--- src/rtl/boreal_action_gate_if.sv ---
// Action-request, executor and MMIO signals of the action gate.
// master = VM / executor / bus side, slave = the gate.
interface boreal_action_gate_if;
    logic        sel;
    logic        wr;
    logic [31:0] addr;
    logic [31:0] wdata;
    logic [31:0] rdata;
    logic        ack;

    logic        act_valid;
    logic [31:0] act_opcode;
    logic [31:0] act_target;
    logic [31:0] act_arg0;
    logic [31:0] act_arg1;
    logic [31:0] act_context_hash;
    logic [31:0] act_policy_hash;
    logic [31:0] act_bounds;
    logic [31:0] act_nonce;
    logic        act_ready;

    logic        exec_valid;
    logic [31:0] exec_opcode;
    logic [31:0] exec_target;
    logic [31:0] exec_arg0;
    logic [31:0] exec_arg1;
    logic        exec_ready;

    logic        verdict_valid;
    logic [2:0]  verdict_reason;

    modport master (
        output sel, wr, addr, wdata,
        output act_valid, act_opcode, act_target, act_arg0, act_arg1,
        output act_context_hash, act_policy_hash, act_bounds, act_nonce,
        output exec_ready,
        input  rdata, ack, act_ready,
        input  exec_valid, exec_opcode, exec_target, exec_arg0, exec_arg1,
        input  verdict_valid, verdict_reason
    );

    modport slave (
        input  sel, wr, addr, wdata,
        input  act_valid, act_opcode, act_target, act_arg0, act_arg1,
        input  act_context_hash, act_policy_hash, act_bounds, act_nonce,
        input  exec_ready,
        output rdata, ack, act_ready,
        output exec_valid, exec_opcode, exec_target, exec_arg0, exec_arg1,
        output verdict_valid, verdict_reason
    );
endinterface

--- src/rtl/boreal_action_gate.sv ---
// Policy gate between the decision VM and the executor: checks one action at a time
// against MMIO policy, forwards passing actions with a timeout, logs verdicts.
//   state | meaning
//   IDLE  | act_ready high, waiting for an armed request
//   CHECK | evaluate policy on latched fields
//   EXEC  | exec_valid held until exec_ready or timeout
//   DONE  | one-cycle turnaround before act_ready returns
module boreal_action_gate #(
    parameter int unsigned EXEC_TIMEOUT = 256,
    parameter int unsigned CNT_W        = 32
) (
    input  logic                 clk,
    input  logic                 rst,
    boreal_action_gate_if.slave  bus
);

    localparam logic [1:0] ST_IDLE  = 2'd0;
    localparam logic [1:0] ST_CHECK = 2'd1;
    localparam logic [1:0] ST_EXEC  = 2'd2;
    localparam logic [1:0] ST_DONE  = 2'd3;

    localparam int unsigned      TMR_W    = (EXEC_TIMEOUT > 1) ? $clog2(EXEC_TIMEOUT) : 1;
    localparam logic [TMR_W-1:0] TMR_LOAD = TMR_W'(EXEC_TIMEOUT - 1);
    localparam logic [CNT_W-1:0] CNT_MAX  = {CNT_W{1'b1}};

    logic [1:0]       state;
    logic             armed;
    logic [TMR_W-1:0] tmr;

    logic             ctrl_enable;
    logic             ctrl_nonce;
    logic [15:0]      opc_allow;
    logic [31:0]      tgt_lo;
    logic [31:0]      tgt_hi;
    logic [31:0]      arg_max;
    logic [CNT_W-1:0] accept_cnt;
    logic [CNT_W-1:0] reject_cnt;
    logic [31:0]      last_nonce;
    logic [2:0]       last_reason;

    logic [31:0] lat_opcode, lat_target, lat_arg0, lat_arg1;
    logic [31:0] lat_context_hash, lat_policy_hash, lat_bounds, lat_nonce;

    logic        act_ready_q;
    logic        exec_valid_q;
    logic [31:0] exec_opcode_q, exec_target_q, exec_arg0_q, exec_arg1_q;
    logic        verdict_valid_q;
    logic [2:0]  verdict_reason_q;

    logic        mmio_wr;
    logic [7:0]  off;
    logic        clr_cnt;
    logic        accept;
    logic        inc_acc;
    logic        inc_rej;
    logic [2:0]  chk_reason;
    logic [31:0] rdata_c;
    logic        unused_bits;

    assign mmio_wr = bus.sel & bus.wr;
    assign off     = bus.addr[7:0];
    assign clr_cnt = mmio_wr && (off == 8'h00) && bus.wdata[2];
    assign accept  = (state == ST_IDLE) && armed && bus.act_valid;
    assign inc_acc = (state == ST_EXEC) && bus.exec_ready;
    assign inc_rej = ((state == ST_CHECK) && (chk_reason != 3'd0)) ||
                     ((state == ST_EXEC) && !bus.exec_ready && (tmr == '0));

    // Hashes and bounds are captured with the request but not part of the policy yet.
    assign unused_bits = ^{lat_context_hash, lat_policy_hash, lat_bounds, bus.addr[31:8]};

    always_comb begin
        chk_reason = 3'd0;
        if (!ctrl_enable)
            chk_reason = 3'd1;
        else if ((lat_opcode > 32'd15) || !opc_allow[lat_opcode[3:0]])
            chk_reason = 3'd2;
        else if ((lat_target < tgt_lo) || (lat_target > tgt_hi))
            chk_reason = 3'd3;
        else if (lat_arg0 > arg_max)
            chk_reason = 3'd4;
        else if (ctrl_nonce && (lat_nonce <= last_nonce))
            chk_reason = 3'd5;
    end

    always_ff @(posedge clk) begin
        if (rst) begin
            ctrl_enable <= 1'b0;
            ctrl_nonce  <= 1'b0;
            opc_allow   <= 16'h0000;
            tgt_lo      <= 32'h0000_0000;
            tgt_hi      <= 32'hFFFF_FFFF;
            arg_max     <= 32'hFFFF_FFFF;
        end else if (mmio_wr) begin
            case (off)
                8'h00: begin
                    ctrl_enable <= bus.wdata[0];
                    ctrl_nonce  <= bus.wdata[1];
                end
                8'h04: opc_allow <= bus.wdata[15:0];
                8'h08: tgt_lo    <= bus.wdata;
                8'h0C: tgt_hi    <= bus.wdata;
                8'h10: arg_max   <= bus.wdata;
                default: ;
            endcase
        end
    end

    // A clear on the same edge as an increment wins.
    always_ff @(posedge clk) begin
        if (rst || clr_cnt) begin
            accept_cnt <= '0;
            reject_cnt <= '0;
        end else begin
            if (inc_acc && (accept_cnt != CNT_MAX))
                accept_cnt <= accept_cnt + 1'b1;
            if (inc_rej && (reject_cnt != CNT_MAX))
                reject_cnt <= reject_cnt + 1'b1;
        end
    end

    always_ff @(posedge clk) begin
        if (rst) begin
            state            <= ST_IDLE;
            armed            <= 1'b0;
            tmr              <= '0;
            act_ready_q      <= 1'b1;
            exec_valid_q     <= 1'b0;
            exec_opcode_q    <= '0;
            exec_target_q    <= '0;
            exec_arg0_q      <= '0;
            exec_arg1_q      <= '0;
            verdict_valid_q  <= 1'b0;
            verdict_reason_q <= 3'd0;
            last_nonce       <= '0;
            last_reason      <= 3'd0;
            lat_opcode       <= '0;
            lat_target       <= '0;
            lat_arg0         <= '0;
            lat_arg1         <= '0;
            lat_context_hash <= '0;
            lat_policy_hash  <= '0;
            lat_bounds       <= '0;
            lat_nonce        <= '0;
        end else begin
            verdict_valid_q <= 1'b0;
            // A request must be seen low before it can be taken again.
            if (accept)
                armed <= 1'b0;
            else if (!bus.act_valid)
                armed <= 1'b1;

            case (state)
                ST_IDLE: begin
                    if (accept) begin
                        lat_opcode       <= bus.act_opcode;
                        lat_target       <= bus.act_target;
                        lat_arg0         <= bus.act_arg0;
                        lat_arg1         <= bus.act_arg1;
                        lat_context_hash <= bus.act_context_hash;
                        lat_policy_hash  <= bus.act_policy_hash;
                        lat_bounds       <= bus.act_bounds;
                        lat_nonce        <= bus.act_nonce;
                        act_ready_q      <= 1'b0;
                        state            <= ST_CHECK;
                    end
                end
                ST_CHECK: begin
                    if (chk_reason == 3'd0) begin
                        exec_valid_q  <= 1'b1;
                        exec_opcode_q <= lat_opcode;
                        exec_target_q <= lat_target;
                        exec_arg0_q   <= lat_arg0;
                        exec_arg1_q   <= lat_arg1;
                        tmr           <= TMR_LOAD;
                        state         <= ST_EXEC;
                    end else begin
                        verdict_valid_q  <= 1'b1;
                        verdict_reason_q <= chk_reason;
                        last_reason      <= chk_reason;
                        state            <= ST_DONE;
                    end
                end
                ST_EXEC: begin
                    if (bus.exec_ready) begin
                        exec_valid_q     <= 1'b0;
                        last_nonce       <= lat_nonce;
                        verdict_valid_q  <= 1'b1;
                        verdict_reason_q <= 3'd0;
                        last_reason      <= 3'd0;
                        state            <= ST_DONE;
                    end else if (tmr == '0) begin
                        exec_valid_q     <= 1'b0;
                        verdict_valid_q  <= 1'b1;
                        verdict_reason_q <= 3'd6;
                        last_reason      <= 3'd6;
                        state            <= ST_DONE;
                    end else begin
                        tmr <= tmr - 1'b1;
                    end
                end
                ST_DONE: begin
                    act_ready_q <= 1'b1;
                    state       <= ST_IDLE;
                end
                default: state <= ST_IDLE;
            endcase
        end
    end

    always_comb begin
        rdata_c = 32'h0;
        case (off)
            8'h00: rdata_c = {30'b0, ctrl_nonce, ctrl_enable};
            8'h04: rdata_c = {16'b0, opc_allow};
            8'h08: rdata_c = tgt_lo;
            8'h0C: rdata_c = tgt_hi;
            8'h10: rdata_c = arg_max;
            8'h14: rdata_c = {21'b0, last_reason, 6'b0, state};
            8'h18: rdata_c = 32'(accept_cnt);
            8'h1C: rdata_c = 32'(reject_cnt);
            default: rdata_c = 32'h0;
        endcase
    end

    assign bus.rdata          = rdata_c;
    assign bus.ack            = bus.sel;
    assign bus.act_ready      = act_ready_q;
    assign bus.exec_valid     = exec_valid_q;
    assign bus.exec_opcode    = exec_opcode_q;
    assign bus.exec_target    = exec_target_q;
    assign bus.exec_arg0      = exec_arg0_q;
    assign bus.exec_arg1      = exec_arg1_q;
    assign bus.verdict_valid  = verdict_valid_q;
    assign bus.verdict_reason = verdict_reason_q;

endmodule

--- src/flat_wrapper.sv ---
// flat-port wrapper written by rule: the top's interface ports become plain ports
module boreal_action_gate_flat 
#(
    parameter int unsigned EXEC_TIMEOUT = 256,
    parameter int unsigned CNT_W        = 32
)
  (clk, rst, bus_sel, bus_wr, bus_addr, bus_wdata, bus_act_valid, bus_act_opcode, bus_act_target, bus_act_arg0, bus_act_arg1, bus_act_context_hash, bus_act_policy_hash, bus_act_bounds, bus_act_nonce, bus_exec_ready, bus_rdata, bus_ack, bus_act_ready, bus_exec_valid, bus_exec_opcode, bus_exec_target, bus_exec_arg0, bus_exec_arg1, bus_verdict_valid, bus_verdict_reason);
  boreal_action_gate_if bus_i ();
  input  logic clk;
  input  logic rst;
  input wire logic [$bits(bus_i.sel)-1:0] bus_sel;
  input wire logic [$bits(bus_i.wr)-1:0] bus_wr;
  input wire logic [$bits(bus_i.addr)-1:0] bus_addr;
  input wire logic [$bits(bus_i.wdata)-1:0] bus_wdata;
  input wire logic [$bits(bus_i.act_valid)-1:0] bus_act_valid;
  input wire logic [$bits(bus_i.act_opcode)-1:0] bus_act_opcode;
  input wire logic [$bits(bus_i.act_target)-1:0] bus_act_target;
  input wire logic [$bits(bus_i.act_arg0)-1:0] bus_act_arg0;
  input wire logic [$bits(bus_i.act_arg1)-1:0] bus_act_arg1;
  input wire logic [$bits(bus_i.act_context_hash)-1:0] bus_act_context_hash;
  input wire logic [$bits(bus_i.act_policy_hash)-1:0] bus_act_policy_hash;
  input wire logic [$bits(bus_i.act_bounds)-1:0] bus_act_bounds;
  input wire logic [$bits(bus_i.act_nonce)-1:0] bus_act_nonce;
  input wire logic [$bits(bus_i.exec_ready)-1:0] bus_exec_ready;
  output wire logic [$bits(bus_i.rdata)-1:0] bus_rdata;
  output wire logic [$bits(bus_i.ack)-1:0] bus_ack;
  output wire logic [$bits(bus_i.act_ready)-1:0] bus_act_ready;
  output wire logic [$bits(bus_i.exec_valid)-1:0] bus_exec_valid;
  output wire logic [$bits(bus_i.exec_opcode)-1:0] bus_exec_opcode;
  output wire logic [$bits(bus_i.exec_target)-1:0] bus_exec_target;
  output wire logic [$bits(bus_i.exec_arg0)-1:0] bus_exec_arg0;
  output wire logic [$bits(bus_i.exec_arg1)-1:0] bus_exec_arg1;
  output wire logic [$bits(bus_i.verdict_valid)-1:0] bus_verdict_valid;
  output wire logic [$bits(bus_i.verdict_reason)-1:0] bus_verdict_reason;
  assign bus_i.sel = bus_sel;
  assign bus_i.wr = bus_wr;
  assign bus_i.addr = bus_addr;
  assign bus_i.wdata = bus_wdata;
  assign bus_i.act_valid = bus_act_valid;
  assign bus_i.act_opcode = bus_act_opcode;
  assign bus_i.act_target = bus_act_target;
  assign bus_i.act_arg0 = bus_act_arg0;
  assign bus_i.act_arg1 = bus_act_arg1;
  assign bus_i.act_context_hash = bus_act_context_hash;
  assign bus_i.act_policy_hash = bus_act_policy_hash;
  assign bus_i.act_bounds = bus_act_bounds;
  assign bus_i.act_nonce = bus_act_nonce;
  assign bus_i.exec_ready = bus_exec_ready;
  assign bus_rdata = bus_i.rdata;
  assign bus_ack = bus_i.ack;
  assign bus_act_ready = bus_i.act_ready;
  assign bus_exec_valid = bus_i.exec_valid;
  assign bus_exec_opcode = bus_i.exec_opcode;
  assign bus_exec_target = bus_i.exec_target;
  assign bus_exec_arg0 = bus_i.exec_arg0;
  assign bus_exec_arg1 = bus_i.exec_arg1;
  assign bus_verdict_valid = bus_i.verdict_valid;
  assign bus_verdict_reason = bus_i.verdict_reason;
  boreal_action_gate #(.EXEC_TIMEOUT(EXEC_TIMEOUT), .CNT_W(CNT_W)) u_core (.clk(clk), .rst(rst), .bus(bus_i));
endmodule
--- config.mk ---
export PLATFORM = ihp-sg13g2
export DESIGN_NAME = boreal_action_gate_flat
export DESIGN_NICKNAME = d
export VERILOG_FILES = /design/src/rtl/boreal_action_gate_if.sv /design/src/rtl/boreal_action_gate.sv /design/src/flat_wrapper.sv
export SDC_FILE = /design/constraint.sdc
export NUM_CORES = 1
export LEC_CHECK = 0
export BUFFER_PORTS_ARGS = -buffer_cell sg13g2_buf_2
export CORE_UTILIZATION = 34
export CTS_BUF_LIST = sg13g2_buf_4 sg13g2_buf_8 sg13g2_buf_16
export DETAILED_ROUTE_END_ITERATION = 10
export PLACE_DENSITY_LB_ADDON = 0.12
export SYNTH_ARGS = -nofsm -noshare
export SYNTH_HDL_FRONTEND = slang
export SYNTH_SLANG_ARGS = --single-unit
--- constraint.sdc ---
create_clock -name clk -period 1.85 [get_ports clk]
set_input_delay 0.185 -clock clk [delete_from_list [all_inputs] [get_ports clk]]
set_output_delay 0.185 -clock clk [all_outputs]
set_load 0.005 [all_outputs]
; After elaboration in Yosys (flattened, before gate mapping)
; Cells that the tools add are included.
[word_totals]
reg_bits = 515
output_inout_bits = 167
inputBits = 326
word_cells = 122
[op_classes]
n_reduce_logical = 38
muxes = 31
n_lt_le_gt_ge = 6
n_bitwise = 1
n_eq_ne = 18
add_sub_neg = 3
[ops]
columns = operator, n
row1 = case mux 32 bit (8 select lines), 1
row2 = adder 32 x 1 -> 32 bit (second input constant), 2
row3 = > comparator 32 bit, 2
row4 = != test 32 bit (second input constant), 2
row5 = == test 8 x 5 -> 1 bit (second input constant), 4
row6 = > comparator 32 x 4 -> 1 bit (second input constant), 1
row7 = <= comparator 32 bit, 1
row8 = < comparator 32 bit, 1
row9 = two-way mux 3 bit, 8
row10 = two-way mux 8 bit, 3
row11 = AND reduction 2 bit, 10
row12 = == test 8 x 4 -> 1 bit (second input constant), 2
row13 = zero test 8 bit, 2
row14 = case mux 8 bit (2 select lines), 1
row15 = logical AND 1 bit, 11
row16 = two-way mux 1 bit, 9
row17 = == test 8 x 3 -> 1 bit (second input constant), 1
row18 = != test 2 bit (second input constant), 4
row19 = case mux 2 bit (4 select lines), 1
row20 = subtractor 8 x 1 -> 8 bit (second input constant), 1
row21 = two-way mux 2 bit, 3
row22 = case mux 1 bit (2 select lines), 3
row23 = case mux 3 bit (2 select lines), 1
row24 = AND reduction 3 bit, 2
row25 = other kinds (15), 21

; Logic depth before layout (Yosys ltp)
; Gate-level depths: netlist of the first run.
[logic_depth]
ltp_word = 11
ltp_mapped = 18

; Worst setup path after synthesis of the first run
; Ideal clock, no wire load.
[synth_timing]
kind = register -> register
start = register u_core.lat_arg0[11]
end = register u_core.tmr[4]
setup_ps = 138
path_stages_with_launch = 15
t_arrival_ps = 1841
slack_ps = -129
cell_sequence = dfrbpq_1 > buf_2 > nor2b_1 > or4_1 > or4_1 > or3_1 > and3_1 > a221oi_1 > nand3_1 > buf_2 > nor3_2 > buf_8 > buf_8 > o21ai_1 > a221oi_1
[synth_via]
elab_chain_cells = 8
[synth_lines]
columns = item, line
row1 = "start, declared", boreal_action_gate.sv:41  ; logic [31:0] lat_opcode, lat_target, lat_arg0, lat_arg1;
row2 = "start signal, assigned", boreal_action_gate.sv:157  ; lat_arg0 <= bus.act_arg0;
row3 = > comparator 32 bit, boreal_action_gate.sv:79  ; else if (lat_arg0 > arg_max)
row4 = two-way mux 3 bit, boreal_action_gate.sv:79
row5 = two-way mux 3 bit, boreal_action_gate.sv:77  ; else if ((lat_target < tgt_lo) || (lat_target > tgt_hi))
row6 = two-way mux 3 bit, boreal_action_gate.sv:75  ; else if ((lat_opcode > 32'd15) || !opc_allow[lat_opcode[3:0]])
row7 = two-way mux 3 bit, boreal_action_gate.sv:73  ; if (!ctrl_enable)
row8 = zero test 3 bit, boreal_action_gate.sv:168  ; if (chk_reason == 3'd0) begin
row9 = != test 2 bit (no source line), -
row10 = AND reduction 4 bit (no source line), -
row11 = "end signal, assigned", boreal_action_gate.sv:198  ; tmr <= tmr - 1'b1;
row12 = "end, declared", boreal_action_gate.sv:28  ; logic [TMR_W-1:0] tmr;
; Every way passes these cells.
; A chain may end at the register's enable or synchronous reset.

; Worst setup path after layout of the first run
[layout_timing]
start = register u_core.lat_target[7]
end = register u_core.reject_cnt[3]
[layout_via]
elab_chain_cells = 9
[layout_lines]
columns = item, line
row1 = "start, declared", boreal_action_gate.sv:41
row2 = "start signal, assigned", boreal_action_gate.sv:156  ; lat_target <= bus.act_target;
row3 = < comparator 32 bit or > comparator 32 bit (tied branches), boreal_action_gate.sv:77
row4 = logical OR 1 bit (*), boreal_action_gate.sv:77
row5 = two-way mux 3 bit (*), boreal_action_gate.sv:77
row6 = two-way mux 3 bit (*), boreal_action_gate.sv:75
row7 = two-way mux 3 bit (*), boreal_action_gate.sv:73
row8 = nonzero test 3 bit (*), boreal_action_gate.sv:65  ; assign inc_rej = ((state == ST_CHECK) && (chk_reason != 3'd0)) ||
row9 = logical AND 1 bit (*), boreal_action_gate.sv:65
row10 = logical OR 1 bit (*), boreal_action_gate.sv:65
row11 = logical AND 1 bit (*), boreal_action_gate.sv:116  ; if (inc_rej && (reject_cnt != CNT_MAX))
row12 = "end signal, assigned", boreal_action_gate.sv:117  ; reject_cnt <= reject_cnt + 1'b1;
row13 = "end, declared", boreal_action_gate.sv:37  ; logic [CNT_W-1:0] reject_cnt;
; Every way passes the cells marked *; elsewhere a longest branch is shown, timed or not.

==> run_results.csv, run 1 <==
group,metric,value,unit
routing,first_iter_violations,1179,
floorplan,die_w,417,µm
setup_path,crit_path_start_kind,"flop",
power_and_ir_drop,combinationalPowerShare,7.0,%
floorplan,core,0.144,mm²
setup_path,reg2reg_from,"u_core.lat_target[7]",
setup_path,rrSetupSlack,-0.36,ns
synthesis,avgSynthCellArea,15.6,µm²
finish,stdcell_area,0.0691,mm²
global_route,grt_pass1_wl,192000,µm
power_and_ir_drop,pwr-share-seq,53.3,%
job,maxCapViolations,0,
routing,route.detailed.drc,0,
timing,finalClockSkew,0.0189,ns
finish,nFillCells,8706,
power_and_ir_drop,swShare,17.2,%
power_and_ir_drop,total_power,0.0287,W
global_route,grt_util_all_layers,9.71,%
placement,place_congestion,0.537,
setup_path,crit_start,"u_core.lat_target[7]",
clock_tree,clock_sinks,515,
hold_path,min_path_type,"in2reg",
hold_path,min_path_cells,3,
placement,dp_hpwl,108000,µm
routing,routed_wl,133000,µm
timing,setup_viol,174,
setup_path,critical_path.cell_chain,"inv_1, buf_1, o21ai_1, buf_1, a221oi_1, nand2b_1, nand3_1, buf_4, and4_1, buf_1, nand4_1, buf_4, o21ai_1, buf_4, buf_8, o21ai_1, a21oi_1",
placement,post_dp_cell_area,0.0601,mm²
floorplan,rows,100,
power_and_ir_drop,power.density,415,mW/mm²
setup_path,crit_required,2.05,ns
clock_tree,cts_tree,"built",
routing,first_pass_iters,5,
power_and_ir_drop,p_leak,5080,nW
synthesis,syn_area,0.0495,mm²
run_status,violations,"fanout limit, setup timing",
floorplan,io_pins,493,
global_route,grt.overflow.total,0,
floorplan,initial_core_util,34.4,%
floorplan,nWellTaps,0,
timing,fmax,453,MHz
run_status,status,"complete, but fails checks",
synthesis,synth.distinct_cells,34,
synthesis,synth.ff_latch_count,515,
timing,maxSlewViolCount,0,
routing,route.vias.total,24800,
timing,max-slew-margin-rel,86.2,%
clock_tree,root_buffer,"buf_16",
clock_tree,clock_latency,0.35,ns
setup_path,cpPeakStageDelay,0.18,ns
routing,drt-vias-per-instance,5.27,
setup_path,rr_worst_depth,17,
timing,hold_slack,0.0626,ns
power_and_ir_drop,internal_power,0.0238,W
power_and_ir_drop,clockPowerShare,39.7,%
timing,finalHoldViolCount,0,
finish,area_delta_synth_final,39.5,%
routing,ant_nets,0,
clock_tree,numCtsBuffers,82,
timing,worst_pin_slew,0.345,ns
timing,min_period,2.21,ns
clock_tree,clk_path_buf_depth,3,
timing,rsz0062_at_grt,"true",
power_and_ir_drop,ir_drop,0.0163,V
timing,setup_ws,-0.360,ns
finish,antenna_cells,0,
setup_path,cp.arrival,2.41,ns
timing,drv_fanout,1,
setup_path,cp-end-kind,"flop",
placement,dp_slack,-0.815,ns
global_route,antenna_found_initial,0,
global_route,grt_max_degree,17,
global_route,grt_pass1_vias,26000,
clock_tree,clk_pin_slew,0.03,ns
synthesis,yosysSeqAreaShare,50.9,%
setup_path,critPathKind,"reg2reg",
routing,wl_per_cell,28.3,µm
setup_path,critical_path.slowest_cell,"nand2b_1",
timing,min_period_over_period,119,%
placement,port_buffers,372,
finish,drive_gt1_share,17.3,%
floorplan,fp.dieH,417,µm
setup_path,path_max_fanout,8,
synthesis,netlist_instances,3181,
synthesis,ys_warn_count,1,
clock_tree,htree_num_levels,4,
floorplan,dieArea,0.174,mm²
hold_path,hp-start,"bus_act_opcode[2]",
power_and_ir_drop,p_switching,0.00493,W
finish,nets,5027,
layout make-up:
type                            instances  area [µm²]  area share [%]
Sequential cell                       515       25200            36.5
Multi-Input combinational cell       2224       21600            31.3
Timing Repair Buffer                 1286       13600            19.7
Clock buffer                           98        4450            6.43
Tie cell                              515        3740            5.41
Inverter                               77         419           0.607
kinds of logic after synthesis:
| logic type | after synthesis | share of synthesized area (%) |
|---|---|---|
| multiplexers | 68 | 2.69 |
| flip-flops | 515 | 50.9 |
| other | 1 | 0.0146 |
| buffers and inverters | 441 | 6.87 |
| XOR/XNOR | 104 | 3.05 |
| AO/OA/AOI/OAI | 643 | 12.5 |
| AND/OR/NAND/NOR | 1409 | 23.9 |
placed cells by master, fill, tap and decap left out, types with 39 or more instances in the layout:
cell type / count
inv_1: 77
a221oi_1: 42
buf_8: 42
nand2_2: 76
xnor2_1: 39
buf_1: 600
dfrbpq_1: 505
nor2b_1: 84
a22oi_1: 68
nand2_1: 597
nand2b_1: 196
nand3_1: 52
xor2_1: 65
buf_16: 134
o21ai_1: 120
a21oi_2: 51
or2_1: 71
dlygate4sd3_1: 137
tiehi: 515
buf_2: 448
nor2_1: 89
a21oi_1: 353
nand4_1: 39
mux2_1: 63
and2_1: 63
critical path: cells and delay by family (launching register included):
family | cells | cell delay (ns)
and+or+nand+nor | 4 | 0.57
DFF | 1 | 0.17
AOI/OAI and AO/OA | 5 | 0.49
buffers and inverters | 8 | 0.86
worst paths after layout:
check	to
min	u_core.lat_opcode[2]
max reg2reg	u_core.reject_cnt[3]
max	u_core.reject_cnt[3]
min reg2reg	u_core.bus.exec_opcode[26]
synthesized netlist by cell type, drive strengths merged:
cell      n  share of area [%]
nor3     36               0.69
nor2b    86                1.6
tiehi     1              0.015
and2     66                1.2
a221oi   42                1.2
a21o      9               0.23
and3      8               0.21
o21ai   120                2.2
and4     14               0.41
or2      71                1.3
or3      13               0.33
dfrbpq  515                 51
mux2     63                2.3
nand3b    7               0.18
nand2   673                9.9
mux4      5               0.38
a21oi   404                7.4
nand2b  197                3.6
xnor2    39                1.1
inv      77               0.85
xor2     65                1.9
buf     364                6.0
a22oi    68                1.5
nand4    39               0.86
or4      18               0.53
nor2     95                1.4
nor4     34               0.81
nand3    52               0.95
repair_timing:
action,4_1_cts,5_1_grt
setup endpoints to repair,174,208
endpoints found under the hold margin,131,6
gates resized for setup,114,175
hold buffers,131,6
setup buffers,13,14
pin swaps,56,92
through the flow:
step / std cells / util, % / TNS [ns]
final: 4715 / 48.0 / -48.03
after global routing: 4715 / 48.0 / -79.99
after CTS: 4697 / 47.0 / -62.38
after detailed placement: 4456 / 41.7 / -95.54
after global placement: 4456 / 41.7 / -99.27
after floorplan: 3695 / - / 0
power by group through the flow:
stage | Clock [W] | Combinational [W] | Sequential (W)
2_1_floorplan | 0 | 0.000996 | 0.0153
3_3_place_gp | 0 | 0.00173 | 0.0154
3_5_place_dp | 0 | 0.00174 | 0.0154
4_1_cts | 0.0115 | 0.00196 | 0.0153
5_1_grt | 0.0120 | 0.00223 | 0.0153
6_report | 0.0114 | 0.00201 | 0.0153
per-layer routing:
metal,part of all wire (%),routed length [µm],global-route usage (%),vias to the layer above
Metal1,-,-,-,13500
Metal2,52,69200,22.4,11100
Metal3,46,61900,16.7,301
Metal4,1.7,2290,0.182,0
Metal5,0,0,0,-
No activity file was read; power rests on OpenSTA's default activity.
==> run 2, diff against run 1 <==
--- a/config.mk
+++ b/config.mk
@@ -8,2 +8,3 @@
 export BUFFER_PORTS_ARGS = -buffer_cell sg13g2_buf_2
+export CORE_MARGIN = 17
 export CORE_UTILIZATION = 34
==> constraint.sdc (replaced) <==
create_clock -name clk -period 1.85 [get_ports clk]
set_input_delay 0.0925 -clock clk [delete_from_list [all_inputs] [get_ports clk]]
set_output_delay 0.0925 -clock clk [all_outputs]
set_load 0.005 [all_outputs]
==> run_results.csv, run 2 (synthesis results as in run 1) <==
group,metric,value,unit
global_route,antenna_found_initial,1,
routing,route.detailed.drc,0,
floorplan,dieArea,0.173,mm²
setup_path,rrSetupSlack,-0.37,ns
routing,wl_per_cell,27.7,µm
setup_path,critPathKind,"reg2reg",
timing,min_period_over_period,120,%
routing,route.vias.total,25200,
global_route,grt_util_all_layers,9.83,%
timing,setup-tns-final,-56.56,ns
timing,fmax,449,MHz
timing,rsz0062_at_grt,"true",
routing,first_pass_iters,5,
floorplan,io_pins,493,
timing,hold_slack,0.0448,ns
global_route,grt.overflow.total,0,
setup_path,cpPeakStageDelay,0.24,ns
finish,layout_commonest_cell,"buf_1",
finish,area_delta_synth_final,41.7,%
floorplan,nWellTaps,0,
setup_path,critical_path.cell_chain,"xor2_1, nor3_1, nand4_1, or3_1, and3_1, a221oi_1, buf_4, nand3_1, buf_4, o21ai_1, buf_2, buf_2, buf_8, buf_16, or4_1, o21ai_1",
timing,finalHoldViolCount,0,
timing,worst_pin_slew,0.435,ns
floorplan,initial_core_util,34.4,%
routing,ant_nets,0,
job,maxCapViolations,0,
timing,setup_viol,174,
finish,antenna_cells,0,
timing,drv_fanout,1,
finish,nets,5117,
timing,max-slew-margin-rel,82.7,%
clock_tree,clock_latency,0.34,ns
floorplan,rows,100,
clock_tree,numCtsBuffers,82,
run_status,violations,"fanout limit, setup timing",
clock_tree,clock_sinks,515,
power_and_ir_drop,power.density,411,mW/mm²
placement,dp_hpwl,108000,µm
setup_path,cp_top_family,"simple AND/OR/NAND/NOR gates",
timing,finalClockSkew,0.0137,ns
global_route,grt_pass1_wl,194000,µm
floorplan,die_w,416,µm
clock_tree,clk_pin_slew,0.03,ns
timing,maxSlewViolCount,0,
clock_tree,clk_path_buf_depth,3,
timing,min_period,2.22,ns
routing,drt-vias-per-instance,5.25,
setup_path,crit_required,2.07,ns
setup_path,critical_path.slowest_cell,"dfrbpq_1",
floorplan,core,0.144,mm²
clock_tree,cts_tree,"built",
power_and_ir_drop,ir_drop,0.0118,V
global_route,grt_pass1_vias,26400,
power_and_ir_drop,p_leak,5050,nW
setup_path,path_max_fanout,8,
routing,routed_wl,133000,µm
setup_path,path_buf_inv,6,
finish,final_cell_mix,"652 x buf_1, 596 x nand2_1, 515 x tiehi",
timing,setup_ws,-0.375,ns
global_route,grt_max_degree,17,
clock_tree,htree_num_levels,4,
clock_tree,root_buffer,"buf_16",
finish,drive_gt1_share,16.8,%
routing,first_iter_violations,1127,
floorplan,fp.dieH,416,µm
placement,place_congestion,0.537,
setup_path,crit_path_start_kind,"flop",
hold_path,min_path_type,"in2reg",
run_status,status,"complete, but fails checks",
setup_path,cp.arrival,2.45,ns
setup_path,cp-end-kind,"flop",
placement,port_buffers,372,
-- run 2: cell types whose count changed in the layout (fill, tap and decap cells not counted), moves of 7 or more --
cell | previous run | this run
buf_4 | 23 | 12
buf_1 | 600 | 652
nor2_2 | 6 | 13
dfrbpq_2 | 10 | 17
dlygate4sd3_1 | 137 | 193
nor2_1 | 89 | 82
dfrbpq_1 | 505 | 498
-- run 2: metrics by stage --
step                      cell area, µm²  cells  total power (W)  utilization [%]  setup slack [ns]
after global routing               70200   4805           0.0297             48.7            -0.557
after floorplan                    53300   3695           0.0163                -          0.000208
after CTS                          69300   4789           0.0289             48.1            -0.392
final                              70200   4805           0.0289             48.7            -0.375
after global placement             60100   4485           0.0171             41.7            -0.570
after detailed placement           60100   4487           0.0172             41.7            -0.573
-- run 2: metal layers --
metal / wire, µm / vias up / track usage (%)
Metal5: 59 / - / 0
Metal4: 2710 / 10 / 0.0169
Metal3: 63000 / 368 / 17.2
Metal2: 67400 / 11100 / 22.5
Metal1: - / 13700 / -
-- run 2: cell type report --
type,instances,area (µm²)
fillers,8539,73800
flip-flops and latches,515,25300
multi-input cells,2224,21600
repair buffers,1376,14700
clock buffers,98,4450
tie cells,515,3740
inverters,77,419
-- run 2: final timing paths --
path                         startpoint                         end  depth (start not counted)
min reg2reg  u_core.bus.exec_opcode[19]  u_core.bus.exec_opcode[19]                          1
max reg2reg           u_core.arg_max[7]       u_core.reject_cnt[21]                         16
min                  bus_act_target[18]       u_core.lat_target[18]                          3
max                   u_core.arg_max[7]       u_core.reject_cnt[21]                         16
-- run 2: timing repair --
| item | 4_1_cts | 5_1_grt |
|---|---|---|
| resized for setup | 171 | 127 |
| hold buffers | 193 | 0 |
| pin swaps | 112 | 90 |
| endpoints found under the hold margin | 219 | 0 |
| setup endpoints to repair | 175 | 199 |
| setup buffers | 14 | 17 |
| cloned | 0 | 0 |
-- run 2: tightest hold or removal path, delay by kind of cell --
kind	cells	cell delay, ns
AO/OA/AOI/OAI	1	0.11
buffers and inverters	1	0.06
AND/OR/NAND/NOR	1	0.06
-- run 2: where the power goes --
| part | switching, W | internal (W) |
|---|---|---|
| logic | 0.00113 | 0.00101 |
| clock network | 0.00374 | 0.00768 |
| registers | 0.000117 | 0.0152 |
==> run 3, diff against run 2 <==
Settings changed: ABC_AREA from default to 1.
==> run_results.csv, run 3 <==
group,metric,value,unit
synthesis,post_synth_main_area_contributors,"dfrbpq_1 54%, a21oi_1 9.8%, o21ai_1 9.1%",
floorplan,initial_core_util,34.3,%
setup_path,cpPeakStageDelay,0.19,ns
finish,area_delta_synth_final,47.8,%
synthesis,synth_top_area_cell,"dfrbpq_1",
global_route,gr-usage-metal4,0.0537,%
hold_path,hp-start,"bus_act_target[31]",
setup_path,crit_required,2.06,ns
setup_path,critical_path.cell_chain,"buf_1, a22oi_1, nand2_1, nor4_2, nand4_1, buf_2, nor4_2, buf_2, nand3_1, nand2_2, nand3_1, nor2_1, buf_1, nand2_2, inv_4, buf_16, buf_16, buf_2, buf_8, o21ai_1, a21oi_1",
floorplan,nWellTaps,0,
finish,stdcell_count,4928,
timing,setup_ws,-0.505,ns
timing,min_period_over_period,127,%
placement,place_congestion,0.555,
clock_tree,numCtsBuffers,82,
clock_tree,root_buffer,"buf_16",
routing,drt-vias-per-instance,5.16,
setup_path,rrSetupSlack,-0.51,ns
setup_path,critical_path.slowest_cell,"nand3_1",
hold_path,min_path_type,"in2reg",
setup_path,crit_path_start_kind,"flop",
finish,nets,5240,
run_status,violations,"fanout limit, setup timing",
synthesis,avgSynthCellArea,15.5,µm²
global_route,grt_util_all_layers,9.97,%
timing,drv_fanout,1,
timing,rsz0062_at_grt,"true",
floorplan,fp.dieH,404,µm
clock_tree,clk_pin_slew,0.02,ns
floorplan,die_w,404,µm
routing,ant_nets,0,
finish,antenna_cells,0,
floorplan,core,0.135,mm²
power_and_ir_drop,ir_drop,0.0130,V
setup_path,path_buf_inv,9,
floorplan,rows,97,
clock_tree,cts_tree,"built",
run_status,status,"complete, but fails checks",
floorplan,dieArea,0.163,mm²
synthesis,netlist_instances,3001,
global_route,grt_pass1_vias,26200,
global_route,grt.overflow.total,0,
timing,hold_slack,0.0456,ns
setup_path,cp-end-kind,"flop",
setup_path,rr_endpoint,"u_core.bus.exec_arg0[16]",
clock_tree,htree_num_levels,4,
synthesis,ys_top_cells_by_count,"515 x dfrbpq_1, 503 x a21oi_1, 468 x o21ai_1",
power_and_ir_drop,total_power,0.0292,W
routing,route.vias.total,25400,
placement,placed_cells,4605,
power_and_ir_drop,p_leak,4600,nW
setup_path,rr_worst_depth,21,
synthesis,syn_area,0.0464,mm²
power_and_ir_drop,p_switching,0.00507,W
hold_path,hold_end,"u_core.lat_target[31]",
timing,fmax,425,MHz
power_and_ir_drop,internal_power,0.0241,W
power_and_ir_drop,swShare,17.4,%
setup_path,critPathKind,"reg2reg",
timing,maxSlewViolCount,0,
synthesis,synth_top_area_share,54.3,%
global_route,grt_max_degree,17,
floorplan,io_pins,493,
finish,drive_gt1_share,16.7,%
routing,first_pass_iters,4,
setup_path,cp_top_family,"simple AND/OR/NAND/NOR gates",
setup_path,reg2reg_from,"u_core.lat_arg0[27]",
hold_path,min_path_cells,3,
setup_path,cp.arrival,2.57,ns
finish,final_cell_mix,"820 x buf_1, 515 x tiehi, 511 x dfrbpq_1",
setup_path,cp_common_cell,"buf_2",
power_and_ir_drop,combinationalPowerShare,8.1,%
clock_tree,clock_latency,0.34,ns
synthesis,ys_warn_count,1,
routing,route.detailed.drc,0,
synthesis,yosysSeqAreaShare,54.3,%
synthesis,synth.distinct_cells,32,
timing,setup_viol,206,
timing,min_period,2.36,ns
routing,wl_per_cell,26.0,µm
placement,dp_hpwl,104000,µm
power_and_ir_drop,pwr-share-seq,53.0,%
timing,finalClockSkew,0.0110,ns
finish,layout_commonest_cell,"buf_1",
clock_tree,clk_path_buf_depth,3,
global_route,antenna_found_initial,0,
job,maxCapViolations,0,
clock_tree,clock_sinks,515,
synthesis,synth.most_common_cell,"dfrbpq_1",
synthesis,ys.flop_type,"dfrbpq_1",
power_and_ir_drop,power.density,425,mW/mm²
setup_path,path_max_fanout,8,
global_route,grtUsagemetal2,24.3,%
global_route,metal3_usage,16.3,%
global_route,grt_pass1_wl,188000,µm
timing,max-slew-margin-rel,82.5,%
power_and_ir_drop,clockPowerShare,38.9,%
global_route,grt.busiest_layer,"Metal2",
routing,first_iter_violations,1090,
timing,finalHoldViolCount,0,
timing,worst_pin_slew,0.438,ns
synthesis,synth.ff_latch_count,515,
routing,routed_wl,128000,µm
placement,port_buffers,372,
timing,setup-tns-final,-86.95,ns
## run 3: changes by cell type in the layout (fill, tap and decap cells not counted), moves of 58 or more
cell / before / now
mux2_1: 63 / 0
buf_1: 652 / 820
o21ai_1: 120 / 468
a21oi_1: 359 / 486
nor2b_1: 84 / 19
nand2b_1: 196 / 18
a22oi_1: 68 / 129
inv_1: 77 / 387
and2_1: 64 / 6
nand2_1: 596 / 220
or2_1: 71 / 0
## run 3: timing repair
| item | 4_1_cts | 5_1_grt |
|---|---|---|
| hold endpoints to repair | 230 | 1 |
| endpoints found under the setup margin | 206 | 206 |
| gates resized for setup | 119 | 57 |
| hold buffers | 187 | 1 |
| cloned | 0 | 0 |
| setup buffers | 14 | 31 |
| pin swaps | 21 | 28 |
## run 3: power groups by stage
stage | clock, W | combinational [W] | sequential, W
final | 0.0114 | 0.00237 | 0.0154
after global routing | 0.0119 | 0.00264 | 0.0155
after CTS | 0.0115 | 0.00235 | 0.0154
after detailed placement | 0 | 0.00202 | 0.0156
after global placement | 0 | 0.00202 | 0.0156
after floorplan | 0 | 0.00105 | 0.0155
## run 3: cell type report
| cell class | instances | area (µm²) |
|---|---|---|
| multi-input cells | 1854 | 17400 |
| tie cells | 515 | 3740 |
| inverters | 390 | 2130 |
| fillers | 7981 | 66700 |
| clock buffers | 98 | 4450 |
| flip-flops and latches | 515 | 25200 |
| repair buffers | 1556 | 15600 |
## run 3: stage by stage
stage / util, % / area, µm² / worst slack [ns]
5_1_grt: 50.7 / 68600 / -0.715
4_1_cts: 50.3 / 68000 / -0.532
6_report: 50.7 / 68600 / -0.505
3_5_place_dp: 44.0 / 59600 / -0.943
2_1_floorplan: - / 50300 / -0.376
3_3_place_gp: 44.0 / 59600 / -0.708
## run 3: per-layer routing
layer | wire length [µm] | vias up
Metal1 | - | 13900
Metal2 | 68600 | 11200
Metal3 | 56700 | 353
Metal4 | 2540 | 2
Metal5 | 20 | -
## run 3: logic make-up (layout without fill, tap and decap cells)
| kind of cell | Yosys count | after routing | synth area share (%) |
|---|---|---|---|
| AOI/OAI and AO/OA | 1133 | 1133 | 23.0 |
| xor gates and xnor gates | 29 | 29 | 0.907 |
| buffers and inverters | 631 | 2044 | 8.95 |
| DFF | 515 | 515 | 54.3 |
| other | 1 | 515 | 0.0156 |
| and+or+nand+nor | 692 | 692 | 12.8 |
## run 3: worst min-delay path, cell delays in order
cell,delay (ns)
buf_2,0.05
o21ai_1,0.10
a21oi_1,0.07
## run 3: worst max path at each step
stage,startpoint,slack (ns),endpoint,depth (start not counted)
after floorplan,u_core.accept_cnt[1],-0.38,u_core.accept_cnt[15],28
after global placement,u_core.arg_max[23],-0.71,u_core.bus.exec_target[6],20
after detailed placement,u_core.lat_arg0[27],-0.94,u_core.bus.exec_arg0[19],21
after CTS,u_core.arg_max[30],-0.53,u_core.bus.exec_arg0[19],21
after global routing,u_core.lat_arg0[27],-0.71,u_core.bus.exec_arg0[19],21
final,u_core.lat_arg0[27],-0.51,u_core.bus.exec_arg0[16],21
